## src/rtl/ula_pkg.sv

```systemverilog
// Shared widths, ALU opcode encoding and output-state encoding for the
// operand stage feeding the ULA.
package ula_pkg;

  localparam int DATA_W = 32;
  localparam int OP_W   = 5;
  localparam int REG_N  = 32;
  localparam int REG_AW = 5;

  typedef enum logic [OP_W-1:0] {
    OP_ADD    = 5'b00000,
    OP_ADDINC = 5'b00001,
    OP_INCA   = 5'b00011,
    OP_SUBDEC = 5'b00100,
    OP_SUB    = 5'b00101,
    OP_DECA   = 5'b00110,
    OP_LSL    = 5'b01000,
    OP_ASR    = 5'b01001,
    OP_ZERO   = 5'b10000,
    OP_AND    = 5'b10001,
    OP_ONE    = 5'b11111
  } alu_op_e;

  // Output register occupancy.
  localparam logic [0:0] ST_EMPTY = 1'b0;
  localparam logic [0:0] ST_FULL  = 1'b1;

endpackage

```

## src/rtl/ula_regfile.sv

```systemverilog
// Register file: two combinational read ports, one synchronous write port,
// r0 hardwired to zero, and write-through so a same-cycle write is visible
// on the read ports.
module ula_regfile
  import ula_pkg::*;
#(
  parameter int DATA_W = 32,
  parameter int REG_N  = 32,
  parameter int AW     = $clog2(REG_N)
) (
  input  logic              clock,
  input  logic              reset,
  input  logic [AW-1:0]     rd_addr_a,
  output logic [DATA_W-1:0] rd_data_a,
  input  logic [AW-1:0]     rd_addr_b,
  output logic [DATA_W-1:0] rd_data_b,
  input  logic              wr_en,
  input  logic [AW-1:0]     wr_addr,
  input  logic [DATA_W-1:0] wr_data
);

  logic [DATA_W-1:0] mem_q [REG_N];
  logic [DATA_W-1:0] mem_d [REG_N];

  // Next register contents: only the addressed non-zero entry changes.
  always_comb begin
    // NOTE: copy the current state first so every path assigns mem_d and no latch is inferred.
    mem_d = mem_q;
    if (wr_en && (wr_addr != '0)) begin
      mem_d[wr_addr] = wr_data;
    end
  end

  // Register storage; every entry is cleared so reads after reset return 0.
  always_ff @(posedge clock or posedge reset) begin
    // NOTE: this array is reset on purpose -- software relies on registers reading 0 after reset, so it cannot map to a plain RAM macro.
    if (reset) begin
      for (int i = 0; i < REG_N; i++) begin
        mem_q[i] <= '0;
      end
    end else begin
      // NOTE: state is updated with non-blocking assignments so all flops see pre-edge values.
      mem_q <= mem_d;
    end
  end

  // Read port A: r0 is zero, a same-cycle write is forwarded.
  always_comb begin
    rd_data_a = mem_q[rd_addr_a];
    if (rd_addr_a == '0) begin
      rd_data_a = '0;
    end else if (wr_en && (wr_addr == rd_addr_a)) begin
      rd_data_a = wr_data;
    end
  end

  // Read port B: same rules as port A.
  always_comb begin
    rd_data_b = mem_q[rd_addr_b];
    if (rd_addr_b == '0) begin
      rd_data_b = '0;
    end else if (wr_en && (wr_addr == rd_addr_b)) begin
      rd_data_b = wr_data;
    end
  end

endmodule

```

## src/rtl/ula_operand_stage.sv

```systemverilog
// Issue stage ahead of the ULA: reads operands, tracks outstanding writes in
// a pending scoreboard, stalls on RAW/WAW hazards and holds one instruction
// in an output register behind a valid/ready handshake.
module ula_operand_stage
  import ula_pkg::*;
#(
  parameter int DATA_W = ula_pkg::DATA_W,
  parameter int REG_N  = ula_pkg::REG_N,
  parameter int OP_W   = ula_pkg::OP_W,
  localparam int AW    = $clog2(REG_N)
) (
  input  logic              clock,
  input  logic              reset,
  input  logic              in_valid,
  output logic              in_ready,
  input  logic [OP_W-1:0]   in_opcode,
  input  logic [AW-1:0]     in_rd,
  input  logic [AW-1:0]     in_rs,
  input  logic [AW-1:0]     in_rt,
  input  logic [15:0]       in_imm,
  input  logic              in_use_imm,
  output logic              out_valid,
  input  logic              out_ready,
  output logic [DATA_W-1:0] A,
  output logic [DATA_W-1:0] B,
  output logic [OP_W-1:0]   opcode,
  output logic [AW-1:0]     out_rd,
  input  logic              wb_en,
  input  logic [AW-1:0]     wb_rd,
  input  logic [DATA_W-1:0] wb_data,
  output logic              busy
);

  logic [REG_N-1:0]  pending_q, pending_d;
  logic [0:0]        state_q, state_d;
  logic [DATA_W-1:0] a_q, a_d, b_q, b_d;
  logic [OP_W-1:0]   opcode_q, opcode_d;
  logic [AW-1:0]     out_rd_q, out_rd_d;

  logic [DATA_W-1:0] rs_data, rt_data, imm_sext;
  logic              hazard, issue;

  // A register blocks issue while a write to it is outstanding, unless that
  // write is landing this cycle (the bypass then supplies the value).
  function automatic logic is_blocked(input logic [AW-1:0]    r,
                                      input logic [REG_N-1:0] pend,
                                      input logic             wen,
                                      input logic [AW-1:0]    wr);
    return pend[r] && !(wen && (wr == r));
  endfunction

  ula_regfile #(
    .DATA_W(DATA_W),
    .REG_N (REG_N)
  ) u_regfile (
    .clock    (clock),
    .reset    (reset),
    .rd_addr_a(in_rs),
    .rd_data_a(rs_data),
    .rd_addr_b(in_rt),
    .rd_data_b(rt_data),
    .wr_en    (wb_en),
    .wr_addr  (wb_rd),
    .wr_data  (wb_data)
  );

  assign imm_sext  = {{(DATA_W-16){in_imm[15]}}, in_imm};
  assign out_valid = (state_q == ST_FULL);
  assign busy      = |pending_q;
  assign A         = a_q;
  assign B         = b_q;
  assign opcode    = opcode_q;
  assign out_rd    = out_rd_q;

  // Hazard detection and handshake: rt only matters when B comes from the file.
  always_comb begin
    hazard = is_blocked(in_rs, pending_q, wb_en, wb_rd)
          || (!in_use_imm && is_blocked(in_rt, pending_q, wb_en, wb_rd))
          || is_blocked(in_rd, pending_q, wb_en, wb_rd);
    in_ready = !hazard && (!out_valid || out_ready);
    issue    = in_valid && in_ready;
  end

  // Scoreboard update: clear on write-back, then set on issue so a
  // simultaneous issue to the same register keeps it pending.
  always_comb begin
    pending_d = pending_q;
    if (wb_en) begin
      pending_d[wb_rd] = 1'b0;
    end
    if (issue && (in_rd != '0)) begin
      pending_d[in_rd] = 1'b1;
    end
  end

  // Output register occupancy and captured instruction fields.
  always_comb begin
    state_d  = state_q;
    a_d      = a_q;
    b_d      = b_q;
    opcode_d = opcode_q;
    out_rd_d = out_rd_q;
    case (state_q)
      ST_EMPTY: if (issue) state_d = ST_FULL;
      default:  if (out_ready && !issue) state_d = ST_EMPTY;
    endcase
    if (issue) begin
      a_d      = rs_data;
      b_d      = in_use_imm ? imm_sext : rt_data;
      opcode_d = in_opcode;
      out_rd_d = in_rd;
    end
  end

  // Stage state; reset drops any in-flight instruction and all pending bits.
  always_ff @(posedge clock or posedge reset) begin
    if (reset) begin
      pending_q <= '0;
      state_q   <= ST_EMPTY;
      a_q       <= '0;
      b_q       <= '0;
      opcode_q  <= '0;
      out_rd_q  <= '0;
    end else begin
      pending_q <= pending_d;
      state_q   <= state_d;
      a_q       <= a_d;
      b_q       <= b_d;
      opcode_q  <= opcode_d;
      out_rd_q  <= out_rd_d;
    end
  end

endmodule

```

## config.mk

```make
export PLATFORM = ihp-sg13g2
export DESIGN_NAME = ula_operand_stage
export DESIGN_NICKNAME = d
export VERILOG_FILES = /design/src/rtl/ula_pkg.sv /design/src/rtl/ula_regfile.sv /design/src/rtl/ula_operand_stage.sv
export SDC_FILE = /design/constraint.sdc
export NUM_CORES = 2
export LEC_CHECK = 0
export BUFFER_PORTS_ARGS = -buffer_cell sg13g2_buf_1
export CORE_ASPECT_RATIO = 1.5
export CORE_MARGIN = 18
export CORE_UTILIZATION = 30
export CTS_CLUSTER_DIAMETER = 50
export DETAILED_ROUTE_END_ITERATION = 8
export PLACE_DENSITY = 0.52
export SLEW_MARGIN = 10
export SYNTH_ARGS = -nofsm -noshare
export SYNTH_HDL_FRONTEND = slang
export SYNTH_SLANG_ARGS = --single-unit
```

## constraint.sdc

```tcl
create_clock -name clock -period 40.9 [get_ports clock]
set_input_delay 2.045 -clock clock [delete_from_list [all_inputs] [get_ports clock]]
set_output_delay 2.045 -clock clock [all_outputs]
set_load 0.1 [all_outputs]
```

Word level (Yosys, flattened, before mapping)
Cells that the tools add are included.

word-level totals
  bits in registers = 1131
  input bits = 79
  output and inout bits = 77

operators by class
  $lt $le $gt $ge = 10
  eq/ne operators = 3
  muxes and demuxes = 29
  bitwise logic cells = 6
  reductions and logical operators = 30

operators with widths
  cell                number
  $bwmux 1024         1
  $mux 32             12
  $bmux 32 s5         2
  $demux 32 s5        1
  $and 32x32->32      1
  $not 32->32         1
  $or 32x32->32       1
  $reduce_or 32->1    1
  $lt 5x6->1 const B  4
  $ge 6x6->1 const B  3
  $not 5->6           3
  $bmux 1 s5          3
  $eq 5x5->1          3
  $logic_and 1x1->1   15
  $demux 1 s5         2
  $ge 5x1->1 const B  2
  $logic_not 5->1     2
  $reduce_bool 5->1   2
  $mux 1              8
  $logic_not 1->1     7
  $lt 6x1->1 const B  1
  $logic_or 1x1->1    3

Depth between registers and ports, before layout
  depth in word-level cells = 14
  mapped depth = 12
  mapped depth without buffers = 7

Hierarchy
A second synthesis with hierarchy kept.

second synthesis, totals
  cell total of the unflattened synthesis = 4488
  area, all modules = 113244.4 um2

by module, submodules not included
  module             instances  cells an instance  area each (um2)  seq. area each (um2)
  ula_regfile        1          3979               102659.3         48596.9
  ula_operand_stage  1          509                10585.1          5241.8

Worst setup path after synthesis
No wires, ideal clock.

  kind = input port to output port
  from = in in_rd[0]
  to = out in_ready
  data arrival time = 4.032 ns
  required time = 38.855 ns
  path slack = 34.823 ns
  cell stages on the path = 7
  buffers on the path = 2
  cells stage by stage = buf_4 -> buf_8 -> mux4_1 -> nand2b_1 -> and4_1 -> a22oi_1 -> nor4_1

on the way
  cells in the longest elaborated chain, start to end = 7

ends and longest elaborated chain
  what                                                line                     text
  start: declaration                                  ula_operand_stage.sv:17  input logic [AW-1:0] in_rd,
  branches (longest 3 deep; another with $bmux 1 s5)  n/a
  $logic_and 1x1->1 *                                 ula_operand_stage.sv:49  return pend[r] && !(wen && (wr == r));
  $logic_or 1x1->1 *                                  ula_operand_stage.sv:79  || is_blocked(in_rd, pending_q, wb_en, wb_rd);
  $logic_not 1->1 *                                   ula_operand_stage.sv:80  in_ready = !hazard && (!out_valid || out_ready);
  $logic_and 1x1->1 *                                 ula_operand_stage.sv:80
  end: declaration                                    ula_operand_stage.sv:15  output logic in_ready,

Mark *: on every way between the ends. The select of a mux whose other input is x is not followed.

Final worst setup path
  from = in in_rt[4]
  to = out in_ready

on the way
  cells in the longest elaborated chain, start to end = 9

ends and longest elaborated chain
  what                                                line                     text
  start: declaration                                  ula_operand_stage.sv:19  input logic [AW-1:0] in_rt,
  branches (longest 3 deep; another with $bmux 1 s5)  n/a
  $logic_and 1x1->1 *                                 ula_operand_stage.sv:49
  $logic_and 1x1->1 *                                 ula_operand_stage.sv:78  || (!in_use_imm && is_blocked(in_rt, pending_q, wb_en, wb_rd))
  $logic_or 1x1->1 *                                  ula_operand_stage.sv:78
  $logic_or 1x1->1 *                                  ula_operand_stage.sv:79
  $logic_not 1->1 *                                   ula_operand_stage.sv:80
  $logic_and 1x1->1 *                                 ula_operand_stage.sv:80

Marks and branches as above.

==> impl_metrics.toml <==
[layout]
final_util = 0.331
fin_nets = 5166
area_growth_pct = 9.84
fin_area_mm2 = 0.120
drive_above_1_share = 0.0453
layout.cells.non_filler = 5144
antenna_cells = 0

[floorplan]
initial_utilization = 0.301
ios = 156
nWellTaps = 0
dieArea_mm2 = 0.410
rows = 195
core_area_mm2 = 0.363
die_w_um = 529
fp.dieH_um = 776

[synth]
synth-simple-area-share = 0.0433
yosysSeqAreaShare = 0.492
ys_ff_latch = 1099
synth_comb_area_leader = "multiplexers"
synth-compound-area-share = 0.0551
syn_avg_cell_area_um2 = 24.2
yosys.area.top_type = "dfrbpq_1"
syn_inst = 4520
synthMuxAreaShare = 0.352
ys_types = 31
synth_xor_area_frac = 0.00199
yosys.cell_count.top_type = "mux2_1"
syn_nets = 4599
netlist_area_mm2 = 0.109
synth.top_cells.by_count = "mux2_1, dfrbpq_1, mux4_1, buf_1, o21ai_1"
synth_top_area_share = 0.492
synthFlopType = "dfrbpq_1"
ys_warn_count = 1
synthTopCellsByArea = "dfrbpq_1, mux2_1, mux4_1"

[power]
vdd_drop_max_uv = 542
p_leak_nw = 16000
p_per_area_mw_per_mm2 = 29.9

[routing]
drc = 0
route.metal3.wl_mm = 144
wire_per_inst_um = 63.8
wl_metal4_mm = 15.9
metal2_length_mm = 168
viasPerCell = 8.43
initialDrtViolationCount = 3756
wl_mm = 328
drtAntennaViolNets = 0
dr.pass1.iters = 5
dr_total_vias = 43400

[placement]
dp.cells = 4894
placed_area_mm2 = 0.111
io_buffers = 155
pre_cts_ws_ps = 34760
gp_congestion = 0.491
dp_hpwl_mm = 245

[cts]
hold_buffers = 0
cts_made_buffers = 191
clkLatencyLatePin_ps = 400
clk_path_buf_depth = 4
htree_num_levels = 5
clkTransAtPathRegs_ps = 20
cts_setup_buffers = 0
cts_tree = "built"
cts_resized = 0
clkSinkCount = 1099
root_buffer = "buf_16"

[sta]
rsz0062_at_grt = "no"
postLayoutSetupSlackWorst_ps = 34750
max_slew_margin = 0.384
timing.fmax_mhz = 163
period_needed_ps = 6150
slew_violations = 0
worstMarginPinSlew_ps = 1540
tns_ps = 0
final.setup_skew_ps = 11.4
timing.final.crit_share = 0.150
hold_viol_final = 0
setup_violations = 0
drv_fanout = 0

[setup_path]
timing.rr.end = "B[24]"
path_max_fanout = 8
worstPathArrival_ps = 4110
crit_path_end_kind = "output port"
worstPathCellList = "buf_1, buf_1, or2_1, a21oi_1, nor2b_1, nor4_2, nor4_1, buf_1"
reg2reg_from = "pending_q[30]"
worst_path_most_repeated_cell = "buf_1"
r2r_slack_ps = 38020
critPathLaunchType = "input pin"
critPathMaxStageDelay_ps = 510
cp.required_ps = 38850
ff2ff_path_depth = 11
crit_slowest_cell = "or2_1"
path_class = "in -> out"

[hold_path]
hold_path_depth = 2
min_path_type = "reg -> reg"
hold_start = "u_regfile.mem_q[905]"
hold_end = "u_regfile.mem_q[905]"

[global_route]
grt_use_total = 0.100
grt_first_pass_wirelength_mm = 444
grt_start_max_net_pins = 9
antenna_found_initial = 11
overflow = 0
grt_pass1_vias = 43500

[flow_run]
maxCapViolCount = 0

[outcome]
status = "finished clean"
==> critical path: cells and delay by family <==
kind	cells	cell delay [ps]
simple gates	4	980
compound gates	1	110
buf+inv	3	960
==> power by group <==
group          switching (W)  total (W)  internal, W
clock               0.000375    0.00113     0.000742
combinational       0.000312   0.000573     0.000261
sequential          0.000125    0.00188      0.00176
total               0.000811    0.00359      0.00276
==> area by class of cell <==
cell class	instances	area, um2
clock buffer	210	9420
multi-input combinational	2805	49500
inverter	26	142
sequential	1099	53800
timing repair buffer	964	7000
fill	22400	243000
clock inverter	40	263
==> worst max path at each step <==
stage | slack [ps] | cells after the start | to | startpoint
CTS | 34750 | 9 | in_ready | in_rs[2]
global placement | 34690 | 9 | in_ready | in_rs[2]
floorplan | 20250 | 1 | A[0] | reset
detailed placement | 34760 | 9 | in_ready | in_rs[2]
finish | 34750 | 8 | in_ready | in_rt[4]
global route | 34610 | 9 | in_ready | in_rs[2]
==> metrics by stage <==
step	hold slack, ps	power, W
after floorplan	272	0.00242
after global placement	287	0.00246
after detailed placement	289	0.00246
after CTS	297	0.00357
after global routing	304	0.00367
final	299	0.00359
==> state kept, by name, summed over array words and instances, names as in the netlist <==
signal and flops:
A 32, B 32, opcode 5, out_rd 5, out_valid 1, pending_q 32
u_regfile.mem_q 992
==> layout by cell type, fill, tap and decap left out, types with 12 or more instances in the layout <==
master    instances
mux2_1         1270
dfrbpq_1       1099
buf_1           964
mux4_1          407
o21ai_1         222
buf_16          205
a21oi_1         125
nand2_1         124
a221oi_1        120
nor2_1          112
a22oi_1          94
nand2b_1         72
inv_1            49
nand3_1          43
nor2b_1          39
and2_1           33
nor3_1           32
or2_1            22
nand4_1          21
nand3b_1         14
inv_2            13
xor2_1           12
nor4_1           12
==> routing by layer <==
metal	part of all wire	track usage
Metal5	0.0026	0.000705
Metal4	0.048	0.00464
Metal3	0.44	0.156
Metal2	0.51	0.247
==> cells by family (layout without fill, tap and decap cells) <==
logic type | Yosys count | count (layout)
compound gates | 570 | 570
simple gates | 543 | 543
xor+xnor | 15 | 15
buf+inv | 616 | 1240
flops | 1099 | 1099
mux | 1677 | 1677
Note: power is estimated with default switching activity, not from simulation.
